[src/rtl/rcpu_loader.sv]
// Boot-time program loader: assembles UART bytes into 16-bit words, writes program memory,
// then releases the RCPU. Optional trailing XOR checksum via RCPU_LOADER_CHECKSUM_EN.
module rcpu_loader #(
  parameter int unsigned MAX_WORDS = 1024
) (
  input  logic        clk,
  input  logic        reset,
  input  logic        rx_valid,
  input  logic [7:0]  rx_data,
  input  logic        start,
  output logic        cpu_resetq,
  input  logic [15:0] cpu_mem_write_address,
  input  logic        cpu_mem_write_enable,
  input  logic [15:0] cpu_mem_write_data,
  output logic [15:0] mem_write_address,
  output logic        mem_write_enable,
  output logic [15:0] mem_write_data,
  output logic        busy,
  output logic        error,
  output logic [15:0] words_loaded
);

  typedef enum logic [2:0] {
    StIdle   = 3'd0,
    StLenHi  = 3'd1,
    StLenLo  = 3'd2,
    StDataHi = 3'd3,
    StDataLo = 3'd4,
`ifdef RCPU_LOADER_CHECKSUM_EN
    StCheck  = 3'd5,
`endif
    StRun    = 3'd6,
    StError  = 3'd7
  } state_e;

  localparam logic [7:0]  SyncByte = 8'hA5;
  localparam logic [16:0] MaxWords = 17'(MAX_WORDS);
`ifdef RCPU_LOADER_CHECKSUM_EN
  localparam state_e StDone = StCheck;
`else
  localparam state_e StDone = StRun;
`endif

  state_e      state_q, state_d;
  logic [15:0] words_q, words_d;
  logic [15:0] len_q, len_d;
  logic [7:0]  hi_q, hi_d;
  logic        wr_en_q, wr_en_d;
  logic [15:0] wr_addr_q, wr_addr_d;
  logic [15:0] wr_data_q, wr_data_d;
  logic        cpu_resetq_q, cpu_resetq_d;
  logic        busy_q, busy_d;
  logic        error_q, error_d;
`ifdef RCPU_LOADER_CHECKSUM_EN
  logic [7:0]  csum_q, csum_d;
`endif

  // State register
  always_ff @(posedge clk) begin
    if (reset) begin
      state_q      <= StIdle;
      words_q      <= '0;
      len_q        <= '0;
      hi_q         <= '0;
      wr_en_q      <= 1'b0;
      wr_addr_q    <= '0;
      wr_data_q    <= '0;
      cpu_resetq_q <= 1'b0;
      busy_q       <= 1'b1;
      error_q      <= 1'b0;
`ifdef RCPU_LOADER_CHECKSUM_EN
      csum_q       <= '0;
`endif
    end else begin
      state_q      <= state_d;
      words_q      <= words_d;
      len_q        <= len_d;
      hi_q         <= hi_d;
      wr_en_q      <= wr_en_d;
      wr_addr_q    <= wr_addr_d;
      wr_data_q    <= wr_data_d;
      cpu_resetq_q <= cpu_resetq_d;
      busy_q       <= busy_d;
      error_q      <= error_d;
`ifdef RCPU_LOADER_CHECKSUM_EN
      csum_q       <= csum_d;
`endif
    end
  end

  // Next-state
  always_comb begin
    state_d      = state_q;
    words_d      = words_q;
    len_d        = len_q;
    hi_d         = hi_q;
    wr_en_d      = 1'b0;
    wr_addr_d    = wr_addr_q;
    wr_data_d    = wr_data_q;
    // Status flags trail the state by one cycle, except start drops them at once.
    cpu_resetq_d = (state_q == StRun);
    busy_d       = !((state_q == StRun) || (state_q == StError));
    error_d      = (state_q == StError);
`ifdef RCPU_LOADER_CHECKSUM_EN
    csum_d       = csum_q;
`endif

    if (start) begin
      state_d      = StIdle;
      words_d      = '0;
      cpu_resetq_d = 1'b0;
      busy_d       = 1'b1;
      error_d      = 1'b0;
    end else if (rx_valid) begin
      unique case (state_q)
        StIdle: begin
          if (rx_data == SyncByte) begin
            state_d = StLenHi;
            words_d = '0;
`ifdef RCPU_LOADER_CHECKSUM_EN
            csum_d  = '0;
`endif
          end
        end
        StLenHi: begin
          hi_d    = rx_data;
          state_d = StLenLo;
`ifdef RCPU_LOADER_CHECKSUM_EN
          csum_d  = csum_q ^ rx_data;
`endif
        end
        StLenLo: begin
          len_d = {hi_q, rx_data};
`ifdef RCPU_LOADER_CHECKSUM_EN
          csum_d = csum_q ^ rx_data;
`endif
          if ({1'b0, hi_q, rx_data} > MaxWords) begin
            state_d = StError;
          end else if ({hi_q, rx_data} == 16'd0) begin
            state_d = StDone;
          end else begin
            state_d = StDataHi;
          end
        end
        StDataHi: begin
          hi_d    = rx_data;
          state_d = StDataLo;
`ifdef RCPU_LOADER_CHECKSUM_EN
          csum_d  = csum_q ^ rx_data;
`endif
        end
        StDataLo: begin
          wr_en_d   = 1'b1;
          wr_addr_d = words_q;
          wr_data_d = {hi_q, rx_data};
          words_d   = words_q + 16'd1;
`ifdef RCPU_LOADER_CHECKSUM_EN
          csum_d    = csum_q ^ rx_data;
`endif
          state_d   = ((words_q + 16'd1) == len_q) ? StDone : StDataHi;
        end
`ifdef RCPU_LOADER_CHECKSUM_EN
        StCheck: begin
          state_d = (rx_data == csum_q) ? StRun : StError;
        end
`endif
        default: ;
      endcase
    end
  end

  // Outputs: the port is handed to the CPU only once it is released, so the final
  // loader write (issued while the state is already RUN) still reaches memory.
  always_comb begin
    cpu_resetq   = cpu_resetq_q;
    busy         = busy_q;
    error        = error_q;
    words_loaded = words_q;
    if (cpu_resetq_q) begin
      mem_write_address = cpu_mem_write_address;
      mem_write_enable  = cpu_mem_write_enable;
      mem_write_data    = cpu_mem_write_data;
    end else begin
      mem_write_address = wr_addr_q;
      mem_write_enable  = wr_en_q;
      mem_write_data    = wr_data_q;
    end
  end

endmodule
[config.mk]
export PLATFORM = asap7
export DESIGN_NAME = rcpu_loader
export DESIGN_NICKNAME = d
export VERILOG_FILES = /design/src/rtl/rcpu_loader.sv
export SDC_FILE = /design/constraint.sdc
export NUM_CORES = 1
export LEC_CHECK = 0
export BUFFER_PORTS_ARGS = -buffer_cell BUFx2_ASAP7_75t_R
export CAP_MARGIN = 10
export CORE_MARGIN = 2
export CORE_UTILIZATION = 30
export CORNER = WC
export CTS_CLUSTER_SIZE = 25
export DETAILED_ROUTE_END_ITERATION = 10
export SYNTH_ARGS = -nofsm -noshare
export SYNTH_HDL_FRONTEND = slang
export SYNTH_SLANG_ARGS = --single-unit
export TNS_END_PERCENT = 5
[constraint.sdc]
# times in ps, capacitances in fF
create_clock -name clk -period 670 [get_ports clk]
set_input_delay 100.5 -clock clk [delete_from_list [all_inputs] [get_ports clk]]
set_output_delay 100.5 -clock clk [all_outputs]
set_load 2 [all_outputs]
Word level (Yosys, flattened, before mapping)
Index checks and enable logic that the tools add are counted.

Add/subtract/negate cells: 1. Magnitude comparators: 1. Eq/ne operators: 9. Multiplexer cells: 11. Bitwise operators: 2. Reduce and logical (&&, ||, !) cells: 14.

Operators by type and width (number): $mux 16 (3); $pmux 16 s2 (1); $add 16x1->16 const B (1); $eq 16x16->1 (1); $gt 16x11->1 const B (1); $logic_not 16->1 (1); $pmux 3 s5 (1); $reduce_and 3->1 (5); $mux 3 (4); $eq 3x3->1 const B (3); $eq 8x8->1 const B (1); $eq 3x2->1 const B (2); $reduce_bool 5->1 (1); $reduce_or 2->1 (2); $eq 3x1->1 const B (1); $logic_not 3->1 (1); $reduce_or 3->1 (1); $mux 1 (2); $ne 2x2->1 const B (1); $not 1->1 (2); $reduce_bool 2->1 (1); $logic_not 1->1 (1); $logic_or 1x1->1 (1).

Flip-flop bits (word level): 79. Input bits: 45. Output and inout port bits: 52. Word-level logic and storage cells: 48.

Depth between registers and ports, before layout
Gate-level depths: netlist of the first run.

Depth after elaboration: 4. Mapped depth: 9. Depth with buffers taken out: 7.

Worst setup path before layout of the first run
OpenSTA, ideal clock, no wires.

Kind: flip-flop to flip-flop. Start point: register words_q[1] (netlist: words_loaded[1]). End point: register state_q[2]. Setup time: 28.2 ps. Arrival time: 527.5 ps. Required time: 641.8 ps. Path slack: 114.4 ps. Cell stages (with the launch flop): 10. Buffers on the path: 2. Clock period less this slack: 555.6 ps. Cells stage by stage: DFFHQNx1 > BUFx6f > OR5x1 > BUFx6f > OR4x1 > XNOR2x1 > AND5x1 > OA211x2 > AND5x1 > AO21x2.

Longest elaborated chain between the ends: 4.

Ends and longest elaborated chain: start, declared (RTL line 45) `logic [15:0] words_q, words_d;`; start signal, assigned (RTL line 76) `words_q <= words_d;`; $add 16x1->16 (RTL line 160) `state_d = ((words_q + 16'd1) == len_q) ? StDone : StDataHi;`; $eq 16x16->1 (RTL line 160); $mux 3 (RTL line 160); $pmux 3 s5 (RTL line 115) `unique case (state_q)`; end signal, assigned (RTL line 61) `state_q <= StIdle;`; end signal, assigned (RTL line 75) `state_q <= state_d;`; end, declared (RTL line 44) `state_e state_q, state_d;`.

No other way between the ends. A chain may end at the register's enable or synchronous reset.

Worst setup path after layout of the first run
Start point: register words_q[3] (netlist: words_loaded[3]). End point: register state_q[2].

Same word-level chain as after synthesis.

==> results.md, run 1 <==
Status:
- The run finished with clean final reports.

Flow run:
- The number of maximum-capacitance constraint violations is 0.

Clock network:
- At the later pin of the worst-skew pair, clock insertion delay measures 94 ps.
- Clock tree synthesis inserted a total of 9 buffers.
- Clock tree synthesis selected as its root buffer the cell BUFx4.
- Clock-pin slew was measured on the worst setup and hold paths at 39 ps.
- After clock tree synthesis, the flow added hold-fix buffers numbering 0.
- CTS built an H-tree with a depth of 3.
- The number of setup buffers added after CTS is 0.
- The clock net in this run drives a total of 79 sinks.
- The number of gates resized after CTS is 0.
- The CTS tree is done.
- The largest buffer count on any clock path is 2.

Floorplanning:
- The floorplan step defined a die boundary enclosing 361 µm².
- 97 I/O pins were placed.
- The horizontal extent of the die is 19.0 µm.
- The starting density of the core is 0.311.
- The die is 19.0 µm tall.
- The core region is 217 µm².
- The initialized floorplan defines 54 standard-cell rows.

Global routing:
- The global-route wire length before repair is 2350 µm.
- The number of global-route vias before repair is 4,442.
- For this run the aggregate overflow at the end of global routing stands at 0.
- The global router's overall resource usage is 0.0507.
- Entering global routing, the biggest net connects 58 pins.

STA:
- The worst-margin pin slew is 255 ps.
- The worst path in the final design needs a cycle of 593 ps, including I/O delays and setup.
- The highest clock rate is 1.69 GHz.
- The total count of hold-check failures in the final report came to 0.
- The setup violation total in the final timing report is 0.
- In this run the tightest slew margin relative to its limit is 0.203.
- The share of the clock period used by the worst path is 0.885.
- After routing, the total negative slack on setup checks comes to 0 ps.
- The final number of max-transition violations is 0.
- The final clock skew is 6.39 ps.
- Setup repair after global routing left no endpoint under its margin.

Routing:
- The first-pass detailed-route iteration total is 4.
- The detailed router finished its first iteration with 169 violations.
- Summed over all nets, wire length on M3 after detailed routing comes to 723 µm.
- Wires add up to 1520 µm.
- After detailed routing, the average wire length per cell comes to 2.19 µm.
- The number of DRC violations after detailed routing is 0.
- The post-route M2 wirelength is 599 µm.
- The M4 wire length is 141 µm.
- The number of antenna-violating nets in the routed design is 0.
- The routed layout has 4,629 vias.
- After detailed routing, the number of vias per cell comes to 6.70.

Critical path:
- The longest individual stage delay on the worst path is 110 ps.
- The type of destination of the critical path is a flip-flop.
- The largest individual stage delay along the critical path comes from the cell OR5x1.
- Walking the worst path, the cells encountered are OR5x1 > BUFx2 > OR2x2 > OR4x2 > XNOR2x1 > OA211x2 > AND5x1 > AO21x2.
- The critical path is of the reg -> reg type.
- The source of the worst register-to-register timing path is words_loaded[3].
- The required time at the endpoint of the critical path is 750 ps.
- The worst register-to-register path ends at state_q[2].
- The register-to-register path setup slack is 77 ps.
- The critical path arrival is 673 ps.
- The length in cells of the worst reg-to-reg path is 8.
- In this run the worst path has a maximum fanout of 7.
- Grouping stages by cell kind, the critical path spends the most delay in simple AND/OR/NAND/NOR gates.
- The combined buffer and inverter count along the critical path is 1.
- The startpoint kind of the worst setup timing path is a flip-flop.

Placement:
- In this run the tool buffered the top-level ports with 96 buffer cells.
- The total half-perimeter wirelength after legalization and detailed placement is 1200 µm.
- The congestion estimate from routability-driven global placement came to 0.553.

Layout:
- The library cell used most frequently in the layout, excluding fill and tap cells, is BUFx2.
- The fraction of final layout cells with drive strength greater than 1 is 0.425.
- The number of filler instances in the final layout is 1,056.
- The net count reported at finish is 623.
- Relative to the synthesized area, the layout overhead comes to 9.48%.
- The final antenna diode count is 0.
- In the layout the commonest cells are BUFx2, NAND2x1, DFFHQNx1.
- The fraction of the core area covered by cells at the end of the flow is 0.340.

Pwr:
- Of the total power, registers draw 0.500.
- The total power divided by cell area is 2960 nW/µm².
- The internal portion of total power is 0.000175 W.
- The maximum VDD drop is 1.50 mV.
- The share of total power dissipated in the clock network is 0.464.
- The leakage power summed over all cells is 1130 nW.
- The switching fraction of total power is 0.196.
- The share of total power dissipated in combinational logic is 0.035.
- Summed over all nets, the switching power comes to 0.0000429 W.

Synthesis:
- The share of the yosys chip area belonging to registers is 0.341.
- Yosys attributes the largest share of cell area to DFFHQNx1, NAND2x1, OA211x2.
- The number of instances in the synthesized netlist is 560.
- The warning count from the yosys run is 1.
- The cell type contributing the most total cell area after synthesis is DFFHQNx1.
- Synthesis instantiated 30 different standard cells from the library.
- The post-synthesis average cell area is 0.121 µm².
- The number of nets handed over by synthesis was 605.
- Of the post-synthesis cell area, the dominant cell type holds 0.341.
- The area of the mapped netlist is 67.5 µm².
- The number of storage elements in the synthesis netlist is 79.

Worst hold path:
- Along the worst hold path, the cell count comes to 3.
- For hold timing, the worst endpoint is state_q[0].
- The min-delay analysis places its worst path in the category in -> reg.
- The origin of the worst min-delay path is start.
power by group through the flow:
stage | Combinational (W) | Sequential [W] | Clock (W)
6_report | 0.00000775 | 0.000109 | 0.000102
5_1_grt | 0.00000813 | 0.000109 | 0.000106
4_1_cts | 0.00000783 | 0.000109 | 0.000102
3_5_place_dp | 0.00000781 | 0.000114 | 0
3_3_place_gp | 0.00000772 | 0.000114 | 0
2_1_floorplan | 0.00000336 | 0.000114 | 0
sequential cells by signal, indices dropped and copies added (netlist names):
register / flops
wr_data_q: 16
cpu_resetq: 1
len_q: 16
wr_en_q: 1
words_loaded: 16
hi_q: 8
state_q: 3
busy: 1
wr_addr_q: 16
error: 1
Yosys cell counts:
cell type	number
BUFx2	96
NAND2x1	93
DFFHQNx1	79
OA211x2	62
INVx1	46
OAI21x1	30
XNOR2x2	22
AO21x1	20
AND2x2	17
NOR2x1	14
OR3x1	13
OA21x2	12
AND3x1	9
OR4x1	8
OR2x2	7
AOI21x1	6
AND4x1	4
AND5x1	3
AO32x1	3
OR5x1	3
BUFx6f	2
OAI22x1	2
XNOR2x1	2
AO21x2	1
AO22x1	1
AO33x2	1
AOI211x1	1
BUFx3	1
OR4x2	1
XOR2x2	1
worst max path at each step:
stage | depth (start not counted) | start | endpoint
global placement | 8 | words_loaded[3] | state_q[2]
finish | 8 | words_loaded[3] | state_q[2]
detailed placement | 8 | words_loaded[3] | state_q[2]
floorplan | 9 | words_loaded[1] | state_q[2]
global route | 5 | cpu_resetq | mem_write_data[0]
CTS | 5 | cpu_resetq | mem_write_data[1]
worst register-to-register path, stage delays in order (launching register included):
cell,delay (ps)
DFFHQNx1,107
OR5x1,110
BUFx2,57
OR2x2,40
OR4x2,90
XNOR2x1,25
OA211x2,41
AND5x1,70
AO21x2,39
per-layer routing:
layer | track usage | vias up | share of wire
M1 | - | 1851 | -
M7 | 0 | - | 0
M2 | 0.109 | 2469 | 0.40
M4 | 0.0262 | 52 | 0.093
M5 | 0.0149 | 0 | 0.034
M3 | 0.0980 | 257 | 0.48
M6 | 0 | 0 | 0
metrics by stage:
stage / instance area (µm²) / hold slack, ps / power [W] / worst slack (ps) / instances
floorplan: 67.5 / 109 / 0.000117 / 114 / 560
global placement: 71.2 / 113 / 0.000122 / 86.5 / 675
detailed placement: 71.2 / 114 / 0.000122 / 79.6 / 675
CTS: 73.9 / 48.1 / 0.000220 / 78.9 / 691
global route: 73.9 / 46.1 / 0.000223 / 47.2 / 691
finish: 73.9 / 52.3 / 0.000219 / 77.0 / 691
kinds of logic after synthesis:
group / synth area share
AND/OR/NAND/NOR: 0.229
flip-flops: 0.341
buffers and inverters: 0.139
XOR/XNOR: 0.0598
AO/OA/AOI/OAI: 0.231
area by class of cell:
cell class                      instances  area [µm²]  area share
Multi-Input combinational cell        336        35.1       0.475
Sequential cell                        79        23.0       0.312
Timing Repair Buffer                  106        7.89       0.107
Tap cell                              108        3.15      0.0426
Clock buffer                           15        2.62      0.0355
Inverter                               46        2.06      0.0278
Clock inverter                          1      0.0729    0.000987
(Power assumes the default switching activity.)
==> run 2: changes to the inputs <==
==> constraint.sdc (replaced) <==
# times in ps, capacitances in fF
create_clock -name clk -period 670 [get_ports clk]
set_input_delay 67 -clock clk [delete_from_list [all_inputs] [get_ports clk]]
set_output_delay 67 -clock clk [all_outputs]
set_load 2 [all_outputs]
==> run 2 against run 1 <==
- first-iteration DRC count up 24%
- worst setup slack better by 1.3 ps
- die area unchanged
- sequential share of layout area up 0.56 points
- register-to-register slack about the same
- combinational power about the same
- fmax up 0.21%
- critical path depth unchanged
- clock skew down 0.96 ps
- global-route usage down 0.11 points
- final cell count down 0.29%
- highest routed layer unchanged
==> results.md, run 2 (synthesis results as in run 1) <==
Pwr:
- The switching fraction of total power is 0.212.
- For this design the static power due to leakage is 1100 nW.
- The internal portion of total power is 0.000143 W.
- The share of total power in the clock network is 0.356.
- The total power divided by cell area is 2510 nW/µm².
- The share of total power in combinational logic is 0.043.
- The net switching component of the power is 0.0000386 W.
- The share of total power dissipated in sequential elements is 0.601.
- The maximum VDD drop is 0.848 mV.

Placement:
- The total half-perimeter wirelength after legalization and detailed placement is 1160 µm.
- The final weighted congestion in routability-driven placement is 0.547.
- After detailed placement, the total cell area comes to 71.1 µm².
- The number of buffers inserted by port buffering is 96.

Critical path:
- The number of buffers and inverters on the critical path is 1.
- Among all stages on the critical path, the largest delay is contributed by OR5x1.
- In this run the worst path has a maximum fanout of 7.
- The dominant delay contributor by cell family on the critical path is simple AND/OR/NAND/NOR gates.
- The length in cells of the worst reg-to-reg path is 8.
- STA puts the critical path data arrival time at 671 ps.
- The required time at the endpoint of the critical path is 749 ps.
- The category of the critical setup timing path is reg -> reg.
- Traced cell by cell, the critical path runs through OR5x1 > BUFx2 > OR2x2 > OR4x2 > XNOR2x1 > OA211x2 > AND5x1 > AO21x2.
- The type of destination of the critical path is a flip-flop.
- The longest individual stage delay on the worst path is 110 ps.
- The worst setup path is launched from a flip-flop.
- The critical path crosses 8 cells after its start point.

Routing:
- Wire segments on M3 add up to 699 µm in the final route.
- The post-route M2 wirelength is 595 µm.
- The routed wire length is 1490 µm.
- The routed wire length per instance is 2.16 µm.
- The number of DRC violations after detailed routing is 0.
- The routed layout has 4,598 vias.
- The count of nets left with antenna violations once routing finished came out at 0.
- The routed design uses 140 µm of M4 wire.
- In the routed layout, each cell is associated on average with a via count of 6.67.
- The detailed router finished its first iteration with 209 violations.
- The first-pass detailed-route iteration total is 4.

Floorplanning:
- The horizontal extent of the die is 19.0 µm.
- The number of top-level pins is 97.
- The die area is 361 µm².
- The floorplan die height is 19.0 µm.
- The core outline area is 217 µm².
- The floorplan has 54 rows.
- The starting density of the core is 0.311.

Global routing:
- Global routing finished with a remaining overflow of 0.
- The number of global-route vias before repair is 4,348.
- Entering global routing, the biggest net connects 58 pins.
- Across every metal layer, demand over resource in global routing totals 0.0497.
- The first global-routing pass estimated 2290 µm of wire.

STA:
- The total count of hold-check failures in the final report is 0.
- The worst path needs 592 ps of the cycle, external delays included.
- In the finished design, the share of the clock period the worst path needs comes to 0.883.
- The worst pin sits at a relative slew slack of 0.244.
- Setup repair after global routing left no endpoint under its margin.
- The summed negative setup slack over all endpoints is 0 ps.
- Hold is met by 17.9 ps.
- The final number of max-transition violations was 0.
- The final clock skew is 5.43 ps.
- The highest clock rate is 1.69 GHz.
- The setup violation total in the final timing report is 0.
- At the pin with the least slew margin, the transition time is 242 ps.

Clock network:
- The cell at the root of the clock tree is BUFx4.
- Counting every sink on the clock net gives 79.
- The number of setup buffers added after CTS is 0.
- After clock tree synthesis, the repair step resized 0 gates.
- The register clock-pin slew on the reported worst setup and hold paths is 34 ps.
- The number of CTS-inserted buffers is 9.
- The CTS tree is done.
- No sink is reached through more buffers than the 2 on the longest clock path.
- The number of levels the H-tree was split into is 3.
- The insertion delay of the later-clocked pin in the worst-skew pair is 93 ps.
- Hold repair after CTS inserted 0 buffers.

Layout:
- The library cell used most frequently in the layout, excluding fill and tap cells, is BUFx2.
- For this run, the post-layout net count is 623.
- The fraction of final layout cells with drive strength greater than 1 is 0.423.
- In the layout the commonest cells are BUFx2, NAND2x1, DFFHQNx1.
- The layout-stage area growth over the synthesis result is 7.56%.
- The final instance area is 72.6 µm².
- The final antenna diode count is 0.
- The layout has 1,047 filler cells.

Worst hold path:
- The worst hold path belongs to the class in -> reg.
- Along the worst hold path, the cell count comes to 3.

Flow run:
- The tool flagged a number of max-cap violations equal to 0.

Status:
- The run finished with clean final reports.
## run 2: layout make-up
cell class | count | area, µm² | share of cell area
Sequential cell | 79 | 23.0 | 0.317
Inverter | 46 | 2.06 | 0.0283
Multi-Input combinational cell | 336 | 35.1 | 0.483
Tap cell | 108 | 3.15 | 0.0434
Timing Repair Buffer | 106 | 7.79 | 0.107
Clock buffer | 14 | 1.50 | 0.0207
## run 2: power by group through the flow
stage	Clock [W]	Sequential (W)	Combinational, W
global route	0.0000691	0.000109	0.00000816
finish	0.0000650	0.000110	0.00000777
global placement	0	0.000114	0.00000775
floorplan	0	0.000114	0.00000336
CTS	0.0000658	0.000110	0.00000781
detailed placement	0	0.000114	0.00000780
## run 2: worst min-delay path, stage by stage
cell and delay (ps):
BUFx2 25, OR3x1 29, OAI22x1 14
## run 2: metrics by stage
| stage | util | setup WS [ps] | std cells | total power [W] |
|---|---|---|---|---|
| final | 0.334 | 78.3 | 689 | 0.000182 |
| after global routing | 0.334 | 61.9 | 689 | 0.000187 |
| after CTS | 0.334 | 77.9 | 689 | 0.000183 |
| after detailed placement | 0.327 | 76.0 | 675 | 0.000122 |
| after global placement | 0.327 | 86.3 | 675 | 0.000122 |
| after floorplan | - | 114 | 560 | 0.000117 |
## run 2: routing by layer
metal,part of all wire,track usage
M7,0,0
M6,0,0
M5,0.035,0.0149
M4,0.094,0.0270
M3,0.47,0.0952
M2,0.40,0.106
## run 2: final timing paths
path	slack, ps	from	endpoint
setup reg to reg	78	words_loaded[3]	state_q[2]
setup / recovery	78	words_loaded[3]	state_q[2]
hold / removal	18	start	state_q[0]
hold reg to reg	114	wr_addr_q[9]	wr_addr_q[9]
==> run 3: changes to the inputs <==
==> constraint.sdc (replaced) <==
# times in ps, capacitances in fF
create_clock -name clk -period 690 [get_ports clk]
set_input_delay 69 -clock clk [delete_from_list [all_inputs] [get_ports clk]]
set_output_delay 69 -clock clk [all_outputs]
set_load 2 [all_outputs]
==> run 3 against run 2 <==
- register-to-register slack better by 16 ps
- critical path depth is 1 lower
- non-clock buffer count is 3 lower
- combinational power is 3.5% lower
- sequential power is 4% lower
- critical endpoint unchanged
==> results.md, run 3 (synthesis results as in run 1) <==
STA:
- The total count of hold-check failures in the final report was 0.
- Hold is met by 19.6 ps.
- Setup repair after global routing left no endpoint under its margin.
- The final clock skew is 6.46 ps.
- Measured against its own limit, the worst slew margin works out to 0.231.
- The final number of max-transition violations is 0.
- The worst-margin pin slew is 246 ps.
- Dividing the final minimum period by the clock period gives 0.863.
- Setup violations remaining at the end of the flow were counted as 0.
- Static timing analysis puts the maximum clock frequency at 1.68 GHz.
- The summed negative setup slack over all endpoints is 0 ps.
- The clock period minus worst slack is 596 ps.

Layout:
- 0 antenna diodes ended up in the layout.
- At the end of the flow, the number of nets in the layout was 620.
- From synthesis to final layout, the design area changed by 7.93%.
- In the layout the commonest cells are BUFx2, NAND2x1, DFFHQNx1.
- The fraction of final layout cells with drive strength greater than 1 is 0.422.
- The library cell used most frequently in the layout, excluding fill and tap cells, is BUFx2.
- The fraction of the core area covered by cells at the end of the flow is 0.335.

Critical path:
- The register-to-register path setup slack is 94 ps.
- For the worst setup path, the data arrival time is 676 ps.
- The startpoint kind of the worst setup timing path is a flip-flop.
- The worst setup path is captured at a flip-flop.
- Along the worst path, the maximum fanout reaches 8.
- The category of the critical setup timing path is reg -> reg.
- At the worst endpoint, the required time is 770 ps.

Floorplanning:
- The horizontal extent of the die is 19.0 µm.
- The starting density of the core is 0.311.
- The die area is 361 µm².
- The initialized floorplan defines 54 standard-cell rows.
- The number of top-level pins is 97.
- In this run the vertical extent of the chip is 19.0 µm.
- The region available for standard cell placement spans 217 µm².

Clock network:
- The number of gates resized after CTS is 0.
- The number of clock sinks is 79.
- The number of CTS-inserted buffers is 9.
- TritonCTS built the clock tree.
- The largest buffer count on any clock path is 2.
- In this run the clock root is driven by a BUFx4.
- The H-tree was split into 3 levels.
- In this run the post-CTS setup repair buffer count came out at 0.
- At the later pin of the worst-skew pair, clock insertion delay measures 94 ps.
- The register clock-pin slew on the reported worst setup and hold paths is 37 ps.
- After clock tree synthesis, the flow added hold-fix buffers numbering 0.

Global routing:
- The global-route wire length before repair is 2270 µm.
- The global router's overall resource usage is 0.0488.
- The number of global-route vias before repair is 4,298.
- The total overflow left after global routing is 0.
- Entering global routing, the biggest net connects 58 pins.

Status:
- The flow ran to the end, and the final reports show no timing, DRC or antenna violations.

Pwr:
- For this design the ratio of total power to cell area is 2580 nW/µm².
- The leakage power summed over all cells is 1110 nW.
- IR analysis of the VDD net gives a maximum drop of 0.996 mV.

Routing:
- The routed design has 1470 µm of wire.
- Dividing the detail-routed wire length by the instance count gives 2.13 µm.
- After detailed routing, the number of vias per cell comes to 6.63.
- The final route contains 4,563 vias.
- In this run the remaining antenna-violating nets after routing total 0.
- The number of DRC violations after detailed routing is 0.
- For this block, the initial DRC count from the detailed router was 158.
- The first-pass detailed-route iteration total is 4.

Placement:
- The number of buffers inserted by port buffering is 96.
- The final weighted congestion in routability-driven placement is 0.560.
- The total half-perimeter wirelength after legalization and detailed placement is 1170 µm.

Worst hold path:
- The path type of the worst min-delay path is in -> reg.

Flow run:
- The number of maximum-capacitance constraint violations is 0.
==> run 3: cell count changes in the layout (fill, tap and decap cells not counted) <==
cell / delta
BUFx2: -4
BUFx10: -1
BUFx24: +1
BUFx3: +1
BUFx4f: +1
BUFx5: -1
BUFx6f: +1
INVx3: +1
==> run 3: per-stage QoR <==
stage | total power, W | area [µm²] | cells | worst slack, ps
2_1_floorplan | 0.000114 | 67.5 | 560 | 134
5_1_grt | 0.000193 | 72.8 | 688 | 82.9
3_3_place_gp | 0.000118 | 70.9 | 672 | 101
3_5_place_dp | 0.000118 | 70.9 | 672 | 99.0
4_1_cts | 0.000189 | 72.8 | 688 | 98.2
6_report | 0.000188 | 72.8 | 688 | 94.2
==> run 3: layout make-up <==
type	instances	area, µm²
Inverter	46	2.06
Clock buffer	15	1.85
Sequential cell	79	23.0
Timing Repair Buffer	103	7.61
Fill cell	1041	144
Tap cell	108	3.15
Multi-Input combinational cell	336	35.1
Clock inverter	1	0.0729
==> run 3: per-layer routing <==
metal	GRT usage	vias up	wire length, µm
M3	0.0947	222	685
M4	0.0274	52	133
M2	0.102	2444	587
M5	0.0156	0	60
M7	0	-	0
M6	0	0	0
M1	-	1845	-
==> run 3: critical path, stage by stage (launching register included) <==
cell	delay, ps
DFFHQNx1	118
OR5x1	112
OR5x1	92
XNOR2x2	50
AND5x1	60
OA211x2	40
AND5x1	70
AO21x2	38
==> run 3: path summary, 6_finish.rpt <==
kind / to / from / depth (start not counted)
setup / recovery: state_q[2] / words_loaded[0] / 7
hold / removal: state_q[0] / start / 3
setup reg to reg: state_q[2] / words_loaded[0] / 7
hold reg to reg: wr_addr_q[8] / wr_addr_q[8] / 2
==> run 3: power breakdown <==
part | internal [W] | total [W] | switching [W]
logic | 0.00000294 | 0.00000750 | 0.00000369
clock network | 0.0000385 | 0.0000742 | 0.0000357
registers | 0.000106 | 0.000106 | 0.0000000192
